`config.mk`:
```
export PLATFORM = asap7
export DESIGN_NAME = gt_link_ctrl
export DESIGN_NICKNAME = d
export VERILOG_FILES = /design/src/rtl/gt_link_ctrl.sv
export SDC_FILE = /design/constraint.sdc
export NUM_CORES = 1
export LEC_CHECK = 0
export BUFFER_PORTS_ARGS = -buffer_cell BUFx2_ASAP7_75t_R
export CAP_MARGIN = 20
export CORE_MARGIN = 1
export CORE_UTILIZATION = 61
export CORNER = TC
export DETAILED_ROUTE_END_ITERATION = 12
export PLACE_DENSITY = 0.94
export SYNTH_ARGS = -nofsm -noshare
export SYNTH_HDL_FRONTEND = slang
export SYNTH_SLANG_ARGS = --single-unit
```
`constraint.sdc`:
```
# times in ps, capacitances in fF
create_clock -name i_sys_clk -period 480 [get_ports i_sys_clk]
set_input_delay 48 -clock i_sys_clk [delete_from_list [all_inputs] [get_ports i_sys_clk]]
set_output_delay 48 -clock i_sys_clk [all_outputs]
set_load 2 [all_outputs]
```
`src/rtl/gt_link_ctrl.sv`:
```
// Bring-up and supervision of P_LANES GT channels sharing one QPLL: QPLL reset, per-lane TX/RX resets, timeouts, retries.
// Latency: an asynchronous status change is acted on 2 cycles after arrival (synchroniser), outputs follow 1 cycle later.
// Backpressure: none; lanes simply wait in their current state until done/aligned arrive or a timeout fires.
module gt_link_ctrl #(
    parameter int P_LANES         = 2,
    parameter int P_QPLL_RST_CYC  = 16,
    parameter int P_LANE_RST_CYC  = 16,
    parameter int P_LOCK_TIMEOUT  = 4096,
    parameter int P_DONE_TIMEOUT  = 8192,
    parameter int P_ALIGN_TIMEOUT = 8192,
    parameter int P_CNT_W         = 16
) (
    input  logic                   i_sys_clk,
    input  logic                   i_sys_rst,
    input  logic                   i_qplllock,
    input  logic                   i_qpllrefclklost,
    output logic                   o_qpllreset,
    input  logic [P_LANES-1:0]     i_lane_reset,
    input  logic [P_LANES-1:0]     i_tx_done,
    input  logic [P_LANES-1:0]     i_rx_done,
    input  logic [P_LANES-1:0]     i_rx_aligned,
    output logic [P_LANES-1:0]     o_tx_reset,
    output logic [P_LANES-1:0]     o_rx_reset,
    output logic [P_LANES-1:0]     o_link_up,
    output logic                   o_all_up,
    output logic                   o_qpll_locked,
    output logic [8*P_LANES-1:0]   o_retry_cnt
);

    // Terminal counts; each state leaves on the cycle its counter shows the last value.
    localparam logic [P_CNT_W-1:0] QRST_LAST  = P_CNT_W'(P_QPLL_RST_CYC - 1);
    localparam logic [P_CNT_W-1:0] LRST_LAST  = P_CNT_W'(P_LANE_RST_CYC - 1);
    localparam logic [P_CNT_W-1:0] LOCK_LAST  = P_CNT_W'(P_LOCK_TIMEOUT - 1);
    localparam logic [P_CNT_W-1:0] DONE_LAST  = P_CNT_W'(P_DONE_TIMEOUT - 1);
    localparam logic [P_CNT_W-1:0] ALIGN_LAST = P_CNT_W'(P_ALIGN_TIMEOUT - 1);
    localparam logic [P_CNT_W-1:0] CNT_ONE    = P_CNT_W'(1);

    typedef enum logic [1:0] {
        Q_RESET,
        Q_WAIT_LOCK,
        Q_LOCKED
    } q_state_t;

    typedef enum logic [2:0] {
        L_IDLE,
        L_RESET,
        L_WAIT_DONE,
        L_WAIT_ALIGN,
        L_RX_RST,
        L_UP
    } l_state_t;

    // ------------------------------------------------------------------
    // Two-flop synchronisers for every asynchronous status input
    // ------------------------------------------------------------------
    logic               lock_meta, lock_sync;
    logic               lost_meta, lost_sync;
    logic [P_LANES-1:0] tx_done_meta, tx_done_sync;
    logic [P_LANES-1:0] rx_done_meta, rx_done_sync;
    logic [P_LANES-1:0] aligned_meta, aligned_sync;

    // Bring GT-domain status into the controller clock domain.
    always_ff @(posedge i_sys_clk or posedge i_sys_rst) begin
        if (i_sys_rst) begin
            lock_meta    <= 1'b0;
            lock_sync    <= 1'b0;
            lost_meta    <= 1'b0;
            lost_sync    <= 1'b0;
            tx_done_meta <= '0;
            tx_done_sync <= '0;
            rx_done_meta <= '0;
            rx_done_sync <= '0;
            aligned_meta <= '0;
            aligned_sync <= '0;
        end else begin
            lock_meta    <= i_qplllock;
            lock_sync    <= lock_meta;
            lost_meta    <= i_qpllrefclklost;
            lost_sync    <= lost_meta;
            tx_done_meta <= i_tx_done;
            tx_done_sync <= tx_done_meta;
            rx_done_meta <= i_rx_done;
            rx_done_sync <= rx_done_meta;
            aligned_meta <= i_rx_aligned;
            aligned_sync <= aligned_meta;
        end
    end

    // ------------------------------------------------------------------
    // Common (QPLL) FSM
    // ------------------------------------------------------------------
    q_state_t           q_state;
    logic [P_CNT_W-1:0] q_cnt;
    logic               q_drop;
    logic               q_up;

    // Loss of lock or reference while locked; lanes react in the same cycle the common FSM does.
    assign q_drop = (q_state == Q_LOCKED) && (!lock_sync || lost_sync);
    // Lanes may only run while the QPLL is locked and staying locked.
    assign q_up   = (q_state == Q_LOCKED) && !q_drop;

    // QPLL reset pulse, lock wait with timeout, and lock supervision.
    always_ff @(posedge i_sys_clk or posedge i_sys_rst) begin
        if (i_sys_rst) begin
            q_state       <= Q_RESET;
            q_cnt         <= '0;
            o_qpllreset   <= 1'b1;
            o_qpll_locked <= 1'b0;
        end else begin
            case (q_state)
                Q_RESET: begin
                    if (q_cnt == QRST_LAST) begin
                        q_state     <= Q_WAIT_LOCK;
                        q_cnt       <= '0;
                        o_qpllreset <= 1'b0;
                    end else begin
                        q_cnt <= q_cnt + CNT_ONE;
                    end
                end
                Q_WAIT_LOCK: begin
                    if (lock_sync) begin
                        q_state       <= Q_LOCKED;
                        q_cnt         <= '0;
                        o_qpll_locked <= 1'b1;
                    end else if (q_cnt == LOCK_LAST) begin
                        q_state     <= Q_RESET;
                        q_cnt       <= '0;
                        o_qpllreset <= 1'b1;
                    end else begin
                        q_cnt <= q_cnt + CNT_ONE;
                    end
                end
                Q_LOCKED: begin
                    if (q_drop) begin
                        q_state       <= Q_RESET;
                        q_cnt         <= '0;
                        o_qpllreset   <= 1'b1;
                        o_qpll_locked <= 1'b0;
                    end
                end
                default: begin
                    q_state       <= Q_RESET;
                    q_cnt         <= '0;
                    o_qpllreset   <= 1'b1;
                    o_qpll_locked <= 1'b0;
                end
            endcase
        end
    end

    // ------------------------------------------------------------------
    // Per-lane FSMs
    // ------------------------------------------------------------------
    for (genvar g = 0; g < P_LANES; g++) begin : gen_lane
        l_state_t           state;
        logic [P_CNT_W-1:0] cnt;
        logic [7:0]         retry;
        logic               tx_rst;
        logic               rx_rst;
        logic               up;
        logic               done_ok;

        assign done_ok = tx_done_sync[g] & rx_done_sync[g];

        // Lane sequencing; QPLL loss beats manual restart, which beats every lane-local event.
        always_ff @(posedge i_sys_clk or posedge i_sys_rst) begin
            if (i_sys_rst) begin
                state  <= L_IDLE;
                cnt    <= '0;
                retry  <= '0;
                tx_rst <= 1'b1;
                rx_rst <= 1'b1;
                up     <= 1'b0;
            end else if (!q_up) begin
                state  <= L_IDLE;
                cnt    <= '0;
                tx_rst <= 1'b1;
                rx_rst <= 1'b1;
                up     <= 1'b0;
            end else if (i_lane_reset[g] && (state != L_IDLE)) begin
                state  <= L_RESET;
                cnt    <= '0;
                tx_rst <= 1'b1;
                rx_rst <= 1'b1;
                up     <= 1'b0;
            end else begin
                case (state)
                    L_IDLE: begin
                        state  <= L_RESET;
                        cnt    <= '0;
                        tx_rst <= 1'b1;
                        rx_rst <= 1'b1;
                    end
                    L_RESET: begin
                        if (cnt == LRST_LAST) begin
                            state  <= L_WAIT_DONE;
                            cnt    <= '0;
                            tx_rst <= 1'b0;
                            rx_rst <= 1'b0;
                        end else begin
                            cnt <= cnt + CNT_ONE;
                        end
                    end
                    L_WAIT_DONE: begin
                        if (done_ok) begin
                            state <= L_WAIT_ALIGN;
                            cnt   <= '0;
                        end else if (cnt == DONE_LAST) begin
                            state  <= L_RESET;
                            cnt    <= '0;
                            tx_rst <= 1'b1;
                            rx_rst <= 1'b1;
                            if (retry != 8'hFF) retry <= retry + 8'd1;
                        end else begin
                            cnt <= cnt + CNT_ONE;
                        end
                    end
                    L_WAIT_ALIGN: begin
                        if (aligned_sync[g]) begin
                            state <= L_UP;
                            cnt   <= '0;
                            up    <= 1'b1;
                        end else if (cnt == ALIGN_LAST) begin
                            // Alignment failures only need the receiver restarted.
                            state  <= L_RX_RST;
                            cnt    <= '0;
                            rx_rst <= 1'b1;
                            if (retry != 8'hFF) retry <= retry + 8'd1;
                        end else begin
                            cnt <= cnt + CNT_ONE;
                        end
                    end
                    L_RX_RST: begin
                        if (cnt == LRST_LAST) begin
                            state  <= L_WAIT_DONE;
                            cnt    <= '0;
                            rx_rst <= 1'b0;
                        end else begin
                            cnt <= cnt + CNT_ONE;
                        end
                    end
                    L_UP: begin
                        if (!done_ok) begin
                            state  <= L_RESET;
                            cnt    <= '0;
                            tx_rst <= 1'b1;
                            rx_rst <= 1'b1;
                            up     <= 1'b0;
                            if (retry != 8'hFF) retry <= retry + 8'd1;
                        end else if (!aligned_sync[g]) begin
                            // A lost comma is re-acquired without resetting the channel.
                            state <= L_WAIT_ALIGN;
                            cnt   <= '0;
                            up    <= 1'b0;
                        end
                    end
                    default: begin
                        state  <= L_IDLE;
                        cnt    <= '0;
                        tx_rst <= 1'b1;
                        rx_rst <= 1'b1;
                        up     <= 1'b0;
                    end
                endcase
            end
        end

        assign o_tx_reset[g]          = tx_rst;
        assign o_rx_reset[g]          = rx_rst;
        assign o_link_up[g]           = up;
        assign o_retry_cnt[8*g +: 8]  = retry;
    end

    // Aggregate link status, one cycle behind the per-lane flags.
    always_ff @(posedge i_sys_clk or posedge i_sys_rst) begin
        if (i_sys_rst) begin
            o_all_up <= 1'b0;
        end else begin
            o_all_up <= &o_link_up;
        end
    end

endmodule

```
`asap7_excerpts/config.mk`:
```
# Some lines of asap7/config.mk
# The design's config.mk overrides what is set with ?=.
export DONT_USE_CELLS          = *x1p*_ASAP7* *xp*_ASAP7*
export DONT_USE_CELLS          += SDF* ICG*
export MIN_ROUTING_LAYER       ?= M2
export MIN_CLK_ROUTING_LAYER   ?= M4
export MAX_ROUTING_LAYER       ?= M7
```
`asap7_excerpts/tech.lef`:
```
# Some lines of asap7/lef/asap7_tech_1x_201209.lef
LAYER M1
  TYPE ROUTING ;
  DIRECTION VERTICAL ;
  PITCH 0.036 ;
  WIDTH 0.018 ;
END M1
LAYER M2
  TYPE ROUTING ;
  DIRECTION HORIZONTAL ;
  WIDTH 0.018 ;
  PITCH 0.045 0.036 ;
END M2
LAYER M3
  TYPE ROUTING ;
  DIRECTION VERTICAL ;
  PITCH 0.036 ;
  WIDTH 0.018 ;
END M3
LAYER M4
  TYPE ROUTING ;
  DIRECTION HORIZONTAL ;
  PITCH 0.048 ;
  WIDTH 0.024 ;
END M4
LAYER M5
  TYPE ROUTING ;
  DIRECTION VERTICAL ;
  PITCH 0.048 ;
  WIDTH 0.024 ;
END M5
LAYER M6
  TYPE ROUTING ;
  DIRECTION HORIZONTAL ;
  PITCH 0.064 ;
  WIDTH 0.032 ;
END M6
LAYER M7
  TYPE ROUTING ;
  DIRECTION VERTICAL ;
  PITCH 0.064 ;
  WIDTH 0.032 ;
  TYPE ROUTING ;
  DIRECTION VERTICAL ;
END M7
# Some lines of asap7/lef/asap7sc7p5t_28_R_1x_220121a.lef
SITE asap7sc7p5t
  CLASS CORE ;
  SIZE 0.054 BY 0.270 ;
END asap7sc7p5t
```
`asap7_excerpts/setRC.tcl`:
```
# Some lines of asap7/setRC.tcl
# kohm/um and fF/um, for estimates until the routed wires are extracted.
set_layer_rc -layer M2 -resistance 4.62311E-02 -capacitance 1.84542E-01
set_layer_rc -layer M3 -resistance 3.63251E-02 -capacitance 1.53955E-01
set_layer_rc -layer M4 -resistance 2.03083E-02 -capacitance 1.89434E-01
set_layer_rc -layer M5 -resistance 1.93005E-02 -capacitance 1.71593E-01
set_layer_rc -layer M6 -resistance 1.18619E-02 -capacitance 1.76146E-01
set_layer_rc -layer M7 -resistance 1.25311E-02 -capacitance 1.47030E-01
set_wire_rc -signal -resistance 3.23151E-02 -capacitance 1.73323E-01
set_wire_rc -clock -resistance 5.13971E-02 -capacitance 1.44549E-01
```
`asap7_excerpts/cells.lib`:
```
/* Excerpt of the cell library that the flow read, with its values unchanged. Cells: for some kinds
   of gate, the type with the most total area after synthesis of the first run. It also covers part
   of the worst setup path after layout of the first run. Delay tables are given for some arcs of
   that path. Where several tables fit an arc's edges, the slowest sets its delay; tables that set
   no delay on this path are left out. Further tables are examples, with their first few index
   points only. Units and nominal conditions, the same in each file, are given once. Everything else
   is left out. */
/* asap7/lib/NLDM/asap7sc7p5t_AO_RVT_TT_nldm_211120.lib.gz */
library (asap7sc7p5t_AO_RVT_TT_nldm_211120) {
  delay_model : table_lookup;
  capacitive_load_unit (1,ff);
  leakage_power_unit : "1pW";
  time_unit : "1ps";
  voltage_unit : "1V";
  input_threshold_pct_fall : 50;
  input_threshold_pct_rise : 50;
  nom_temperature : 25;
  nom_voltage : 0.7;
  output_threshold_pct_fall : 50;
  output_threshold_pct_rise : 50;
  slew_lower_threshold_pct_fall : 10;
  slew_lower_threshold_pct_rise : 10;
  slew_upper_threshold_pct_fall : 90;
  slew_upper_threshold_pct_rise : 90;
  operating_conditions (PVT_0P7V_25C) {
    process : 1;
    temperature : 25;
    voltage : 0.7;
  }
  lu_table_template (delay_template_7x7_x1) {
    variable_1 : input_net_transition;
    variable_2 : total_output_net_capacitance;
  }
  cell (AO221x1_ASAP7_75t_R) {
    area : 0.1458;
    pin (Y) {
      direction : output;
      function : "(A1 * A2) + (B1 * B2) + (C)";
      max_capacitance : 46.08;
      timing () {
        related_pin : "B2";
        timing_sense : positive_unate;
        timing_type : combinational;
        when : "(A1 * !A2 * B1 * !C)";
        cell_fall (delay_template_7x7_x1) {
          index_1 ("5, 10, 20, 40, 80, 160, 320");
          index_2 ("0.72, 1.44, 2.88, 5.76, 11.52, 23.04, 46.08");
          values ( \
            "27.4815, 31.0842, 37.031, 47.3504, 66.5063, 103.988, 178.705", \
            "28.7274, 32.323, 38.2752, 48.5892, 67.7418, 105.237, 179.954", \
            "31.5795, 35.1808, 41.1322, 51.4441, 70.6053, 108.109, 182.826", \
            "37.4511, 41.0643, 47.0071, 57.3157, 76.4783, 113.978, 188.697", \
            "46.1815, 49.9456, 56.0255, 66.5687, 85.921, 123.458, 198.176", \
            "58.1104, 62.0602, 68.2256, 78.9749, 98.3479, 136.295, 211.041", \
            "74.079, 78.5137, 85.2404, 96.1473, 115.476, 153.167, 228.291" \
          );
        }
      }
    }
    pin (A1) {
      direction : input;
      capacitance : 0.47191;
      rise_capacitance : 0.464921;
      fall_capacitance : 0.47191;
    }
    pin (A2) {
      direction : input;
      capacitance : 0.437606;
      rise_capacitance : 0.435392;
      fall_capacitance : 0.437606;
    }
    pin (B1) {
      direction : input;
      capacitance : 0.517836;
      rise_capacitance : 0.517645;
      fall_capacitance : 0.517836;
    }
    pin (B2) {
      direction : input;
      capacitance : 0.484954;
      rise_capacitance : 0.484954;
      fall_capacitance : 0.479405;
    }
    pin (C) {
      direction : input;
      capacitance : 0.481658;
      rise_capacitance : 0.475252;
      fall_capacitance : 0.481658;
    }
  }
}
/* asap7/lib/NLDM/asap7sc7p5t_OA_RVT_TT_nldm_211120.lib.gz */
library (asap7sc7p5t_OA_RVT_TT_nldm_211120) {
  lu_table_template (delay_template_7x7_x1) {
    variable_1 : input_net_transition;
    variable_2 : total_output_net_capacitance;
  }
  cell (OA211x2_ASAP7_75t_R) {
    area : 0.11664;
    pin (Y) {
      direction : output;
      function : "(A1 * B * C) + (A2 * B * C)";
      max_capacitance : 92.16;
      timing () {
        related_pin : "C";
        timing_sense : positive_unate;
        timing_type : combinational;
        when : "(A1 * A2 * B)";
        cell_fall (delay_template_7x7_x1) {
          index_1 ("5, 10, 20, 40, 80, 160, 320");
          index_2 ("1.44, 2.88, 5.76, 11.52, 23.04, 46.08, 92.16");
          values ( \
            "37.0058, 41.0607, 47.5157, 58.1901, 77.7215, 115.512, 190.652", \
            "38.6479, 42.7264, 49.1665, 59.8445, 79.4002, 117.215, 192.336", \
            "42.104, 46.1781, 52.5883, 63.3702, 82.926, 120.724, 195.861", \
            "49.774, 53.8421, 60.2916, 71.0875, 90.6308, 128.458, 203.58", \
            "64.0913, 68.2256, 74.6866, 85.4773, 104.973, 142.811, 217.838", \
            "86.499, 91.0953, 98.195, 109.334, 129.061, 166.855, 241.953", \
            "118.42, 123.889, 131.769, 143.737, 163.894, 201.632, 276.585" \
          );
        }
      }
    }
    pin (A1) {
      direction : input;
      capacitance : 0.488092;
      rise_capacitance : 0.483123;
      fall_capacitance : 0.488092;
    }
    pin (A2) {
      direction : input;
      capacitance : 0.516908;
      rise_capacitance : 0.516651;
      fall_capacitance : 0.516908;
    }
    pin (B) {
      direction : input;
      capacitance : 0.393812;
      rise_capacitance : 0.393812;
      fall_capacitance : 0.387549;
    }
    pin (C) {
      direction : input;
      capacitance : 0.404454;
      rise_capacitance : 0.404454;
      fall_capacitance : 0.395856;
    }
  }
  cell (OAI21x1_ASAP7_75t_R) {
    area : 0.11664;
    leakage_power () {
      value : 140.085;
    }
    pin (Y) {
      direction : output;
      function : "(!A1 * !A2) + (!B)";
      max_capacitance : 46.08;
    }
    pin (A1) {
      direction : input;
      capacitance : 1.1124;
      rise_capacitance : 1.1124;
      fall_capacitance : 1.09705;
    }
    pin (A2) {
      direction : input;
      capacitance : 0.952497;
      rise_capacitance : 0.952497;
      fall_capacitance : 0.952422;
    }
    pin (B) {
      direction : input;
      capacitance : 1.25069;
      rise_capacitance : 1.24855;
      fall_capacitance : 1.25069;
    }
  }
}
/* asap7/lib/NLDM/asap7sc7p5t_SEQ_RVT_TT_nldm_220123.lib */
library (asap7sc7p5t_SEQ_RVT_TT_nldm_220123) {
  power_lut_template (passive_power_template_7x1) {
    variable_1 : input_transition_time;
  }
  cell (DFFASRHQNx1_ASAP7_75t_R) {
    area : 0.37908;
    leakage_power () {
      value : 288.555;
    }
    pin (QN) {
      direction : output;
      function : "IQN";
      max_capacitance : 46.08;
    }
    pin (CLK) {
      direction : input;
      capacitance : 0.462899;
      rise_capacitance : 0.462899;
      fall_capacitance : 0.461096;
      internal_power () {
        when : "(!D * !RESETN * !SETN * !QN)";
        rise_power (passive_power_template_7x1) {
          index_1 ("5, 10");
          values ( \
            "0.267014, 0.264108" \
          );
        }
      }
    }
    pin (D) {
      direction : input;
      capacitance : 0.561679;
      rise_capacitance : 0.561679;
      fall_capacitance : 0.558755;
    }
    pin (RESETN) {
      direction : input;
      capacitance : 0.73979;
      rise_capacitance : 0.73979;
      fall_capacitance : 0.737324;
    }
    pin (SETN) {
      direction : input;
      capacitance : 1.07945;
      rise_capacitance : 1.07724;
      fall_capacitance : 1.07945;
    }
    ff (IQN,IQNN) {
      clear : "!SETN";
      clocked_on : "CLK";
      next_state : "!D";
      preset : "!RESETN";
    }
  }
}
/* asap7/lib/NLDM/asap7sc7p5t_SIMPLE_RVT_TT_nldm_211120.lib.gz */
library (asap7sc7p5t_SIMPLE_RVT_TT_nldm_211120) {
  lu_table_template (delay_template_7x7_x1) {
    variable_1 : input_net_transition;
    variable_2 : total_output_net_capacitance;
  }
  cell (AND3x1_ASAP7_75t_R) {
    area : 0.08748;
    leakage_power () {
      value : 100.76;
    }
    pin (Y) {
      direction : output;
      function : "(A * B * C)";
      max_capacitance : 46.08;
    }
    pin (A) {
      direction : input;
      capacitance : 0.589755;
      rise_capacitance : 0.589102;
      fall_capacitance : 0.589755;
    }
    pin (B) {
      direction : input;
      capacitance : 0.553015;
      rise_capacitance : 0.553015;
      fall_capacitance : 0.541101;
    }
    pin (C) {
      direction : input;
      capacitance : 0.55229;
      rise_capacitance : 0.55229;
      fall_capacitance : 0.539277;
    }
  }
  cell (OR2x2_ASAP7_75t_R) {
    area : 0.08748;
    pin (Y) {
      direction : output;
      function : "(A) + (B)";
      max_capacitance : 92.16;
      timing () {
        related_pin : "B";
        timing_sense : positive_unate;
        timing_type : combinational;
        cell_fall (delay_template_7x7_x1) {
          index_1 ("5, 10, 20, 40, 80, 160, 320");
          index_2 ("1.44, 2.88, 5.76, 11.52, 23.04, 46.08, 92.16");
          values ( \
            "22.7402, 26.1801, 31.8515, 41.8772, 60.9155, 98.477, 173.418", \
            "24.0987, 27.5225, 33.2169, 43.2571, 62.3079, 99.8879, 174.817", \
            "27.3217, 30.7461, 36.4453, 46.491, 65.5452, 103.114, 178.033", \
            "33.2661, 36.7419, 42.4701, 52.54, 71.5134, 109.112, 184.046", \
            "41.655, 45.286, 51.1951, 61.4608, 80.6826, 118.15, 193.069", \
            "53.1033, 57.0376, 63.2255, 73.6393, 92.5639, 130.781, 205.428", \
            "68.0405, 72.4828, 79.3239, 90.0236, 109.318, 146.76, 221.716" \
          );
        }
      }
    }
    pin (A) {
      direction : input;
      capacitance : 0.506717;
      rise_capacitance : 0.495458;
      fall_capacitance : 0.506717;
    }
    pin (B) {
      direction : input;
      capacitance : 0.520764;
      rise_capacitance : 0.520764;
      fall_capacitance : 0.519559;
    }
  }
  cell (XOR2x2_ASAP7_75t_R) {
    area : 0.16038;
    leakage_power () {
      value : 239.295;
    }
    pin (Y) {
      direction : output;
      function : "(A * !B) + (!A * B)";
      max_capacitance : 92.16;
    }
    pin (A) {
      direction : input;
      capacitance : 0.920837;
      rise_capacitance : 0.839147;
      fall_capacitance : 0.920837;
    }
    pin (B) {
      direction : input;
      capacitance : 0.972031;
      rise_capacitance : 0.972031;
      fall_capacitance : 0.964337;
    }
  }
}
```
---- Yosys cells after proc, flatten, opt, wreduce, memory -nomap -nowiden ----
Index checks and enable logic that the tools add are counted.
word-level totals
  output and inout bits ................... 25
  input port bits ......................... 12
  word-level logic and storage cells ...... 233
  register bits after elaboration ......... 97
operators by class
  multiplexer cells ....................... 106
  bitwise operators ....................... 5
  reductions and logical operators ........ 34
  equal/unequal tests ..................... 56
  add/sub/neg operators ................... 5
operator list
  operator                 count
  $mux W16                 20
  $pmux W16 S4             2
  $mux W8                  10
  $mux W3                  18
  $add A16 B1 Y16 const B  3
  $eq A16 B4 Y1 const B    3
  $ne A4 B4 Y1 const B     12
  $pmux W16 S3             1
  $pmux W8 S3              2
  $mux W1                  38
  $eq A16 B13 Y1 const B   2
  $ne A5 B5 Y1 const B     6
  $pmux W3 S5              2
  $ne A2 B2 Y1 const B     11
  $reduce_and A4 Y1        5
  $add A8 B1 Y8 const B    2
  $eq A16 B12 Y1 const B   1
  $ne A8 B8 Y1 const B     2
  $pmux W1 S4              4
  $eq A3 B2 Y1 const B     4
  $eq A3 B3 Y1 const B     4
  $ne A3 B2 Y1 const B     4
  $pmux W1 S3              4
  $reduce_and A3 Y1        4
  20 further kinds         42

---- Longest topological paths before layout ----
Gate-level depths: netlist of the first run.
  depth after elaboration ................. 7
  depth in mapped cells ................... 8
  gate-level depth less buffers ........... 6

---- Least setup slack after synthesis of the first run ----
Ideal clock, no wire load.
  path type ............................... register -> register
  start point ............................. reg gen_lane[0].cnt[0]
  end point ............................... reg gen_lane[0].retry[5]
  stages on the path, launching flop included .. 8
  path buffers ............................ 1
  data required time ...................... 461.1 ps
  slack ................................... 122.1 ps
  data arrival time ....................... 339.0 ps
  period minus slack after synthesis ...... 357.9 ps
  cell sequence ........................... DFFASRHQNx1 -> OR5x1 -> BUFx2 -> OR4x1 -> OR2x2 -> OA21x2 -> OR5x1 -> XNOR2x2
between the ends
  cells in the longest elaborated chain, start to end .. 4
  elaborated cells on any way between the ends .. 5
  classes of those cells .................. 1 x eq/ne; 4 x mux
RTL lines
  element                     line      text
  start, declared             156       logic [P_CNT_W-1:0] cnt;
  start signal, assigned      201       cnt <= cnt + CNT_ONE;
  start signal, assigned      215       cnt <= cnt + CNT_ONE;
  start signal, assigned      230       cnt <= cnt + CNT_ONE;
  $eq A16 B13 Y1 *            208, 223
  $mux W8 *                   -
  $mux W8 (on tied branches)  -
  $pmux W8 S3 *               -
  end signal, assigned        213       if (retry != 8'hFF) retry <= retry + 8'd1;
  end signal, assigned        228       if (retry != 8'hFF) retry <= retry + 8'd1;
  end signal, assigned        249       if (retry != 8'hFF) retry <= retry + 8'd1;
  end, declared               157       logic [7:0] retry;
Every way passes the cells marked *; elsewhere a longest branch is shown, timed or not. The select of a mux whose other input is x is not followed.
A chain may end at the register's enable or synchronous reset.

---- Worst setup path in the final report of the first run ----
  start point ............................. reg gen_lane[0].cnt[0]
  end point ............................... reg gen_lane[0].cnt[12]
between the ends
  cells in the longest elaborated chain, start to end .. 6
  elaborated cells on any way between the ends .. 10
  classes of those cells .................. 1 x add/sub; 2 x eq/ne; 7 x mux
RTL lines
  element                                                   line      text
  $add A16 B1 Y16 / $eq A16 B13 Y1 (equally long branches)  -
  $mux W16                                                  208, 223
  $mux W16 (on tied branches)                               205, 219
  $pmux W16 S4 *                                            187       case (state)
  $mux W16 *                                                180       end else if (i_lane_reset[g] && (state != L_IDLE)) begin
  $mux W16 *                                                174       end else if (!q_up) begin
Every way passes the cells marked *; elsewhere a longest branch is shown, timed or not.

---- Cells and area after synthesis of the first run, for the excerpt's cell types ----
cells by type
  library cell      count  area of all instances (µm²)
  DFFASRHQNx1       97     36.771
  AND3x1            38     3.324
  OAI21x1           25     2.916
  XOR2x2            17     2.726
  OR2x2             13     1.137
  OA211x2           7      0.816
  AO221x1           1      0.146
  other types (31)  311    28.606
  all cells         509    76.443

---- Slew, load and delay along the final worst setup path of the first run ----
Extracted parasitics: loads include the wires, and delays are computed at the effective capacitance, not at the whole load.
start of the path
  path type ............................... register -> register
  launch clock arrival .................... 65.2 ps
arcs
  library cell  timing arc  edge in and out  wire delay to the input (ps)  input transition (ps)  output load (fF)  arc delay (ps)  arrival at the output (ps)
  DFFASRHQNx1   CLK to QN   rise to fall     0.0                           28.6                   4.88              83.9            149.0
  OR5x1         A to Y      fall to fall     0.3                           53.7                   5.72              71.5            220.8
  OR4x1         D to Y      fall to fall     0.7                           52.2                   3.22              56.4            277.9
  OR2x2         B to Y      fall to fall     0.3                           32.3                   2.66              33.8            312.1
  AO221x1       B2 to Y     fall to fall     0.2                           15.9                   15.71             81.2            393.5
  OA211x2       C to Y      fall to fall     1.9                           119.3                  0.70              72.8            468.2
at the end point
  data arrival time ....................... 468.3 ps
  data required time ...................... 540.0 ps
  slack ................................... 71.7 ps

==> results_dict.tcl, run 1 <==
set metrics [dict create \
    avgSynthCellArea_um2 0.1502 \
    dp_hpwl_um 931.4 \
    grt.overflow.total 0 \
    endpoint_kind "register" \
    clockBufferDepth 2 \
    r2r-start "gen_lane[0].cnt[0]" \
    numCtsBuffers 9 \
    leakagePower_nw 66.04 \
    die_w_um 13.19 \
    worst_r2r_endpoint "gen_lane[0].cnt[12]" \
    ys_ff_latch 97 \
    postCtsSetupBuffers 0 \
    max_cap_viol_count 0 \
    syn2layout_area_growth_pct 14.40 \
    start_util 0.6208 \
    portBuffers 36 \
    postSynthCellCount 509 \
    grt_usage 0.09061 \
    yosysTopAreaCell "DFFASRHQNx1" \
    yosys.area.top_type_share 0.4810 \
    htreeDepth 3 \
    placed_area_um2 84.18 \
    route.detailed.drc 0 \
    critPathKind "reg -> reg" \
    cp.required_ps 540 \
    worst_ep_arrival_time_ps 468 \
    num_antenna_cells 0 \
    dieHeight_um 13.19 \
    dr.pass1.iters 4 \
    finalClockSkew_ps 5.139 \
    grt_pass1_vias 4716 \
    viasPerCell 6.981 \
    ys.warnings.count 1 \
    postRouteAntennaNets 0 \
    grt_max_degree 82 \
    startpoint_type "register" \
    hold_violations 0 \
    relSlewSlack 0.5293 \
    min_period_ps 408.3 \
    critPathMaxFanout 21 \
    cts_sinks 97 \
    cts_root_buffer "BUFx4" \
    routedWlPerCell_um 1.735 \
    drive_gt1_frac 0.2722 \
    max_freq_mhz 2449 \
    fin_nets 661 \
    yosysUniqueCellTypes 38 \
    setup_violations 0 \
    synth-seq-area-share 0.4810 \
    critPathLaunch "gen_lane[0].cnt[0]" \
    drt_iter0_drc 158 \
    worst_slew_pin_slew_ps 150.6 \
    ioPinCount 37 \
    peakVddDrop_uv 2891 \
    synthesis.area_um2 76.44 \
    gp_congestion 0.5656 \
    grt_setup_unrepaired "no" \
    outcome "complete, no violations" \
    fillCellCount 592 \
    slew_violations 0 \
    drt-total-wl_um 1277 \
    num_rows 41 \
    fin_crit_sh 0.8507 \
    p_per_area_nw_per_um2 4489 \
    cts_tree "done" \
    die-area_um2 174.1 \
    core_um2 123.1 \
    fin_tns_setup_ps 0 \
    finish.instance_area_um2 87.45 \
    reg2reg_depth 5 \
    endpoint "gen_lane[0].cnt[12]" \
    r2r_setup_slack_ps 72 \
    hold_path.class "in -> async" \
    clock_latency_ps 67 \
    clk_pin_slew_ps 31 \
    yosys-top-cells-area "DFFASRHQNx1, AND3x1, AND2x2, OAI21x1, XOR2x2" \
    grt_first_pass_wirelength_um 2145 \
    vias 5138 \
]
## cell usage in the layout, fill, tap and decap left out, types with 3 or more instances in the layout
| master | n |
|---|---|
| AND2x2 | 34 |
| AND3x1 | 38 |
| AND4x1 | 9 |
| AND5x1 | 6 |
| AO21x1 | 16 |
| AOI21x1 | 10 |
| AOI22x1 | 3 |
| BUFx2 | 53 |
| BUFx3 | 3 |
| BUFx4 | 9 |
| DFFASRHQNx1 | 97 |
| INVx1 | 53 |
| INVx4 | 3 |
| NAND2x1 | 31 |
| NOR2x1 | 15 |
| OA211x2 | 7 |
| OA21x2 | 10 |
| OAI21x1 | 25 |
| OAI22x1 | 3 |
| OR2x2 | 13 |
| OR3x1 | 29 |
| OR4x1 | 24 |
| OR5x1 | 10 |
| TIEHIx1 | 97 |
| XNOR2x2 | 15 |
| XOR2x2 | 17 |
## layout make-up
| type | count | area, um^2 | share of cell area |
|---|---|---|---|
| clock buffers | 11 | 1.196 | 0.01367 |
| clock inverters | 5 | 0.4666 | 0.005335 |
| inverters | 54 | 2.391 | 0.02734 |
| multi-input cells | 334 | 35.50 | 0.4060 |
| flip-flops and latches | 97 | 36.77 | 0.4205 |
| well taps | 82 | 2.391 | 0.02734 |
| tie cells | 97 | 4.243 | 0.04852 |
| repair buffers | 56 | 4.491 | 0.05135 |
## through the flow
stage	power, mW	setup slack [ps]	utilization	hold slack [ps]	cells
6_report	0.3926	71.66	0.7102	1.819	736
3_3_place_gp	0.2584	89.04	0.6836	46.73	703
2_1_floorplan	0.2497	55.11	-	37.62	605
3_5_place_dp	0.2604	80.06	0.6836	47.06	703
5_1_grt	0.4058	57.82	0.7102	4.220	736
4_1_cts	0.3918	73.07	0.7066	10.41	735
## synth_stat cells
| master | n |
|---|---|
| AND2x2 | 34 |
| AND3x1 | 38 |
| AND4x1 | 9 |
| AND4x2 | 1 |
| AND5x1 | 6 |
| AO21x1 | 16 |
| AO221x1 | 1 |
| AO22x1 | 2 |
| AO31x2 | 1 |
| AO32x1 | 2 |
| AOI211x1 | 1 |
| AOI21x1 | 10 |
| AOI221x1 | 1 |
| AOI22x1 | 3 |
| BUFx2 | 21 |
| BUFx3 | 1 |
| BUFx6f | 1 |
| DFFASRHQNx1 | 97 |
| INVx1 | 54 |
| MAJx2 | 2 |
| NAND2x1 | 31 |
| NOR2x1 | 15 |
| NOR3x1 | 2 |
| OA211x2 | 7 |
| OA21x2 | 10 |
| OA22x2 | 1 |
| OA31x2 | 2 |
| OAI21x1 | 25 |
| OAI22x1 | 3 |
| OR2x2 | 13 |
| OR3x1 | 29 |
| OR4x1 | 24 |
| OR4x2 | 2 |
| OR5x1 | 10 |
| TIEHIx1 | 1 |
| XNOR2x1 | 1 |
| XNOR2x2 | 15 |
| XOR2x2 | 17 |
## critical path, cell delays in order (launching register included)
cell         delay [ps]
DFFASRHQNx1          84
OR5x1                71
OR4x1                56
OR2x2                34
AO221x1              81
OA211x2              73
## cells by family (layout without fill, tap and decap cells)
family / after synthesis / in the layout / synth area share
AOI/OAI and AO/OA: 85 / 85 / 0.1312
xor gates and xnor gates: 33 / 33 / 0.06943
adders and majority gates: 2 / 2 / 0.003433
buffers and inverters: 77 / 126 / 0.05398
DFF: 97 / 97 / 0.4810
other: 1 / 97 / 0.0005722
and+or+nand+nor: 214 / 214 / 0.2603
## power breakdown
group / leakage (nW) / internal (mW) / switching [mW]
combinational: 48.7 / 0.0330 / 0.0450
clock: 2.01 / 0.0503 / 0.0826
sequential: 15.3 / 0.170 / 0.0117
total: 66.0 / 0.253 / 0.139
## registers in the layout, indices dropped and copies added (netlist names), 2 cells and up
signal,cells
gen_lane.cnt,32
gen_lane.retry,16
q_cnt,16
gen_lane.state,6
aligned_meta,2
aligned_sync,2
gen_lane.rx_rst,2
gen_lane.tx_rst,2
gen_lane.up,2
q_state,2
rx_done_meta,2
rx_done_sync,2
tx_done_meta,2
tx_done_sync,2
## per-layer routing
layer | wire length [um] | GRT usage
M2 | 437 | 0.2118
M3 | 678 | 0.1878
M4 | 134 | 0.02260
M5 | 27 | 0.02273
M6 | 0 | 0
M7 | 0 | 0
## how the worst min path moves through the flow
stage,slack (ps),end,start,depth (start not counted)
4_1_cts,10,aligned_meta[0],i_rx_aligned[0],3
3_5_place_dp,47,tx_done_sync[1],tx_done_meta[1],1
6_report,2,aligned_meta[0],i_sys_rst,2
3_3_place_gp,47,tx_done_sync[1],tx_done_meta[1],1
5_1_grt,4,aligned_meta[0],i_sys_rst,2
2_1_floorplan,38,aligned_meta[0],i_rx_aligned[0],0
## what timing repair did
action / in CTS / in global routing
gates resized for setup: 0 / 0
hold buffers: 16 / 0
hold endpoints to repair: 8 / 0
No activity file was read; power rests on OpenSTA's default activity.
==> run 2: changes to the inputs <==
--- a/config.mk
+++ b/config.mk
@@ -11,6 +11,7 @@
 export CORE_UTILIZATION = 61
 export CORNER = TC
 export DETAILED_ROUTE_END_ITERATION = 12
+export HOLD_SLACK_MARGIN = 10.0
 export PLACE_DENSITY = 0.94
 export SYNTH_ARGS = -nofsm -noshare
 export SYNTH_HDL_FRONTEND = slang
==> run 2 against run 1 <==
Effect of this change: non-clock buffer count up 9; worst setup slack better by 0.34 ps; critical path type unchanged; sequential share of layout area down 0.31 points; largest cell class unchanged; clock skew down 0.12 ps.
==> results_dict.tcl, run 2 (synthesized netlist as in run 1, its figures left out) <==
set metrics [dict create \
    utilization 0.7155 \
    fin_ws_ps 72.00 \
    dr.pass1.iters 4 \
    drt-total-wl_um 1281 \
    fin_tns_setup_ps 0 \
    die-area_um2 174.1 \
    core_um2 123.1 \
    gp_congestion 0.5656 \
    num_antenna_cells 0 \
    route.detailed.drc 0 \
    dieHeight_um 13.19 \
    dp_hpwl_um 931.4 \
    clockBufferDepth 2 \
    clock_power_share 0.338 \
    cts_root_buffer "BUFx4" \
    syn2layout_area_growth_pct 15.26 \
    drive_gt1_frac 0.2821 \
    regMostFlops "gen_lane.cnt" \
    ioPinCount 37 \
    grt_pass1_vias 4716 \
    p_sw_mw 0.1400 \
    num_rows 41 \
    die_w_um 13.19 \
    r2r_setup_slack_ps 72 \
    peakVddDrop_uv 2914 \
    r2r-start "gen_lane[0].cnt[0]" \
    slew_violations 0 \
    viasPerCell 6.964 \
    outcome "complete, no violations" \
    slowest_delay_ps 84 \
    cp.required_ps 540 \
    max_freq_mhz 2451 \
    postRouteAntennaNets 0 \
    p_seq_frac 0.461 \
    startpoint_type "register" \
    worst_r2r_endpoint "gen_lane[0].cnt[12]" \
    path_cells "OR5x1, OR4x1, OR2x2, AO221x1, OA211x2" \
    grt_max_degree 82 \
    p_total_mw 0.3941 \
    portBuffers 36 \
    fin_nets 670 \
    grt.overflow.total 0 \
    finalClockSkew_ps 5.022 \
    clk_pin_slew_ps 30 \
    routedWlPerCell_um 1.719 \
    start_util 0.6208 \
    cts_sinks 97 \
    min_period_ps 408.0 \
    p_int_mw 0.2541 \
    fin_crit_sh 0.8500 \
    grt_first_pass_wirelength_um 2145 \
    final_cell_mix "DFFASRHQNx1, TIEHIx1, BUFx2, INVx1, AND3x1" \
    cts_tree "done" \
    largest_register_ffs 32 \
    endpoint_kind "register" \
    max_cap_viol_count 0 \
    cpLargestDelayFamily "simple AND/OR/NAND/NOR gates" \
    htreeDepth 3 \
    whs_ps 18.99 \
    setup_violations 0 \
    cp.buffers_inverters 0 \
    critPathMaxFanout 21 \
    hold_violations 0 \
    critPathKind "reg -> reg" \
    comb_power_share 0.201 \
    relSlewSlack 0.5318 \
    vias 5188 \
    p_per_area_nw_per_um2 4473 \
    reg2reg_depth 5 \
    grt_setup_unrepaired "no" \
    numCtsBuffers 9 \
    sw_frac_of_total 0.3551 \
    cts_resized 0 \
    leakagePower_nw 66.65 \
    place_ws_ps 80.06 \
    slowest_stage "DFFASRHQNx1" \
    worst_slew_pin_slew_ps 149.8 \
    worst_ep_arrival_time_ps 468 \
    top_regs "gen_lane.cnt (32), gen_lane.retry (16), q_cnt (16)" \
    grt_usage 0.09061 \
    drt_iter0_drc 155 \
    hold_path.class "in -> async" \
    clock_latency_ps 66 \
]
==> run 2: cell count changes in the layout (fill, tap and decap cells not counted) <==
cell   before  now
BUFx2      53   62
==> run 2: cell type report <==
| class | count | area [um^2] |
|---|---|---|
| tie | 97 | 4.243 |
| tap | 82 | 2.391 |
| fill | 580 | 35.04 |
| sequential | 97 | 36.77 |
| clock buffer | 11 | 1.196 |
| inverter | 54 | 2.391 |
| clock inverter | 5 | 0.4666 |
| multi-input combinational | 334 | 35.50 |
| timing repair buffer | 65 | 5.147 |
==> run 2: power by group through the flow <==
stage	clock [mW]	sequential (mW)	combinational [mW]
floorplan	0	0.184	0.0655
global placement	0	0.186	0.0722
detailed placement	0	0.187	0.0736
CTS	0.134	0.182	0.0761
global route	0.142	0.182	0.0834
finish	0.133	0.182	0.0792
==> run 2: stage by stage <==
| step | cells | instance area [um^2] |
|---|---|---|
| CTS | 735 | 87.01 |
| global route | 745 | 88.11 |
| finish | 745 | 88.11 |
| floorplan | 605 | 80.64 |
| global placement | 703 | 84.18 |
| detailed placement | 703 | 84.18 |
==> run 2: worst max path at each step <==
stage	startpoint	endpoint	slack, ps	depth (start not counted)
final	gen_lane[0].cnt[0]	gen_lane[0].cnt[12]	72	5
after global routing	gen_lane[0].cnt[0]	gen_lane[0].cnt[12]	58	5
after CTS	gen_lane[0].cnt[0]	gen_lane[0].cnt[12]	73	5
after detailed placement	gen_lane[0].cnt[0]	gen_lane[0].cnt[12]	80	5
after global placement	gen_lane[0].cnt[0]	gen_lane[0].cnt[12]	89	5
after floorplan	i_sys_rst	gen_lane[0].rx_rst	55	1
==> run 2: what timing repair did <==
action,in CTS,in global routing
setup buffers,0,0
hold endpoints to repair,8,36
hold buffers,16,9
setup endpoints to repair,0,0
==> run 2: layer usage <==
| metal | vias up | routed length [um] | global-route usage |
|---|---|---|---|
| M1 | 1955 | - | - |
| M6 | 0 | 0 | 0 |
| M7 | - | 0 | 0 |
| M2 | 2870 | 452 | 0.2118 |
| M4 | 39 | 117 | 0.02260 |
| M5 | 0 | 28 | 0.02273 |
| M3 | 324 | 683 | 0.1878 |
==> run 2: worst register-to-register path: cells and delay by family, from the launching register on <==
kind | cells | stage delay, ps
AO/OA/AOI/OAI | 2 | 156
flip-flops | 1 | 84
AND/OR/NAND/NOR | 3 | 163
==> run 3: changes to the inputs <==
--- a/config.mk
+++ b/config.mk
@@ -5,10 +5,11 @@
 export SDC_FILE = /design/constraint.sdc
 export NUM_CORES = 1
 export LEC_CHECK = 0
+export ABC_AREA = 1
 export BUFFER_PORTS_ARGS = -buffer_cell BUFx2_ASAP7_75t_R
 export CAP_MARGIN = 20
 export CORE_MARGIN = 1
-export CORE_UTILIZATION = 61
+export CORE_UTILIZATION = 62
 export CORNER = TC
 export DETAILED_ROUTE_END_ITERATION = 12
 export HOLD_SLACK_MARGIN = 10.0
==> run 3 against run 2 <==
Effect of this change: critical path depth increased by 2; clock skew increased by 0.31 ps; sequential power is 5% lower; worst hold slack better by 1.7 ps; register-to-register slack better by 63 ps; combinational power up 29%; largest power group unchanged; highest routed layer unchanged.
==> results_dict.tcl, run 3 <==
set metrics [dict create \
    synthesis.area_um2 97.57 \
    clk_pin_slew_ps 30 \
    synth.most_common_cell "NAND2x1" \
    grt_max_degree 66 \
    numCtsBuffers 9 \
    grt_first_pass_wirelength_um 2616 \
    synth-compound-area-share 0.1251 \
    yosys.area.top_type_share 0.3769 \
    p_seq_frac 0.426 \
    path_cells "NAND2x1, NOR2x2, NAND2x1, NOR3x2, AOI21x1, NAND3x1, NAND2x1" \
    relSlewSlack 0.3647 \
    portBuffers 36 \
    dp_hpwl_um 1174 \
    cts_tree "done" \
    peakVddDrop_uv 2326 \
    route.detailed.drc 0 \
    max_freq_mhz 2898 \
    postSynthCellCount 704 \
    fin_crit_sh 0.7190 \
    slew_violations 0 \
    regArea_um2 36.77 \
    hold_path.class "in -> async" \
    synth_xor_area_frac 0.08069 \
    synth_ff_type "DFFASRHQNx1" \
    grt_usage 0.09403 \
    clock_latency_ps 68 \
    vias 6142 \
    critPathKind "reg -> reg" \
    start_util 0.6298 \
    regMostFlops "gen_lane.cnt" \
    hold_violations 0 \
    leakagePower_nw 80.60 \
    ioPinCount 37 \
    drt-total-wl_um 1531 \
    top_regs "gen_lane.cnt (32), gen_lane.retry (16), q_cnt (16)" \
    min_period_ps 345.1 \
    slowest_delay_ps 75 \
    num_antenna_cells 0 \
    p_total_mw 0.4035 \
    postCtsSetupBuffers 0 \
    drive_gt1_frac 0.2337 \
    fillCellCount 734 \
    fin_tns_setup_ps 0 \
    netlist_top_cells_count "NAND2x1, DFFASRHQNx1, INVx1" \
    gp_congestion 0.5686 \
    final_common_cell "NAND2x1" \
    cts_resized 0 \
    htreeDepth 3 \
    critPathMaxFanout 11 \
    synth-seq-area-share 0.3769 \
    finalClockSkew_ps 5.328 \
    largest_register_ffs 32 \
    die_w_um 14.54 \
    worst_ep_arrival_time_ps 394 \
    cp.required_ps 529 \
    postRouteAntennaNets 0 \
    yosysUniqueCellTypes 37 \
    clockBufferDepth 2 \
    p_sw_mw 0.1638 \
    p_per_area_nw_per_um2 3691 \
    core_um2 154.9 \
    comb_power_share 0.252 \
    ys_ff_latch 97 \
    sw_frac_of_total 0.4060 \
    viasPerCell 6.452 \
    die-area_um2 211.5 \
    worst_slew_pin_slew_ps 203.3 \
    multi_input_area_um2 54.21 \
    endpoint_kind "register" \
    dr.pass1.iters 4 \
    setup_violations 0 \
    avgSynthCellArea_um2 0.1386 \
    grt_setup_unrepaired "no" \
    ys.warnings.count 1 \
    p_int_mw 0.2396 \
    cp_common_cell "NAND2x1" \
    outcome "complete, no violations" \
    synthAdderAreaFrac 0 \
    dieHeight_um 14.54 \
    grt.overflow.total 0 \
    fin_nets 867 \
    routedWlPerCell_um 1.608 \
    syn2layout_area_growth_pct 12.03 \
    cts_sinks 97 \
    cts_root_buffer "BUFx4" \
    synth_comb_area_leader "simple AND/OR/NAND/NOR gates" \
    yosys.area_share.simple 0.3498 \
    slowest_stage "DFFASRHQNx1" \
    drt_iter0_drc 133 \
    yosysTopAreaCell "DFFASRHQNx1" \
    final_cell_mix "NAND2x1, DFFASRHQNx1, TIEHIx1, INVx1, NOR2x1" \
    yosys-top-cells-area "DFFASRHQNx1, NAND2x1, NOR2x1, OAI21x1, XOR2x2" \
    clock_power_share 0.322 \
    num_rows 46 \
    async_flop_share 1.000 \
    reg2reg_depth 7 \
    grt_pass1_vias 5743 \
    max_cap_viol_count 0 \
    startpoint_type "register" \
]
==> run 3: worst max-delay path: cells and delay by family (launching register included) <==
family             cells  cell delay (ps)
AOI/OAI and AO/OA      1               36
DFF                    1               75
and+or+nand+nor        6              214
==> run 3: power groups by stage <==
stage                     registers, mW  clock network, mW  logic (mW)
after floorplan                   0.176                  0      0.0898
after global placement            0.177                  0      0.0970
after detailed placement          0.177                  0      0.0982
after CTS                         0.172              0.132       0.102
after global routing              0.173              0.139       0.108
final                             0.172              0.130       0.102
==> run 3: worst paths after layout <==
kind	startpoint	endpoint	slack [ps]
max in group asynchronous	i_sys_rst	gen_lane[1].state[1]	345
hold / removal	i_sys_rst	gen_lane[0].retry[6]	21
setup / recovery	q_state[0]	gen_lane[1].state[2]	135
hold reg to reg	rx_done_meta[1]	rx_done_sync[1]	41
min in group i_sys_clk	i_qpllrefclklost	lost_meta	27
setup reg to reg	q_state[0]	gen_lane[1].state[2]	135
==> run 3: timing repair <==
item                                   4_1_cts  5_1_grt
setup endpoints to repair                    0        0
endpoints found under the hold margin        8        0
hold buffers                                24        0
==> run 3: area by class of cell <==
type / count / area share
Sequential cell: 97 / 0.3364
Multi-Input combinational cell: 483 / 0.4959
Tap cell: 92 / 0.02454
Clock buffer: 9 / 0.008403
Clock inverter: 7 / 0.009604
Inverter: 106 / 0.04495
Tie cell: 97 / 0.03882
Timing Repair Buffer: 61 / 0.04135
==> run 3: cell families (layout without fill, tap and decap cells) <==
logic type | count (synthesis) | after routing
buffers and inverters | 123 | 183
AO/OA/AOI/OAI | 107 | 107
other | 1 | 97
flip-flops | 97 | 97
XOR/XNOR | 49 | 49
AND/OR/NAND/NOR | 327 | 327
==> run 3: routing by layer <==
layer	up-vias	GRT usage	routed length, um
M7	-	0	0
M6	0	0	0
M5	0	0.01899	30
M4	39	0.02310	115
M3	286	0.2047	844
M2	3402	0.2087	540
M1	2415	-	-
==> run 3: through the flow <==
stage	hold slack, ps	setup slack [ps]	instances	util	cell area, um^2
after CTS	21.46	135.6	952	0.7055	109.3
final	20.66	134.9	952	0.7055	109.3
after global routing	20.47	118.6	952	0.7055	109.3
after detailed placement	47.64	138.4	912	0.6815	105.6
after floorplan	37.62	55.11	800	-	101.8
after global placement	46.85	145.2	912	0.6815	105.6
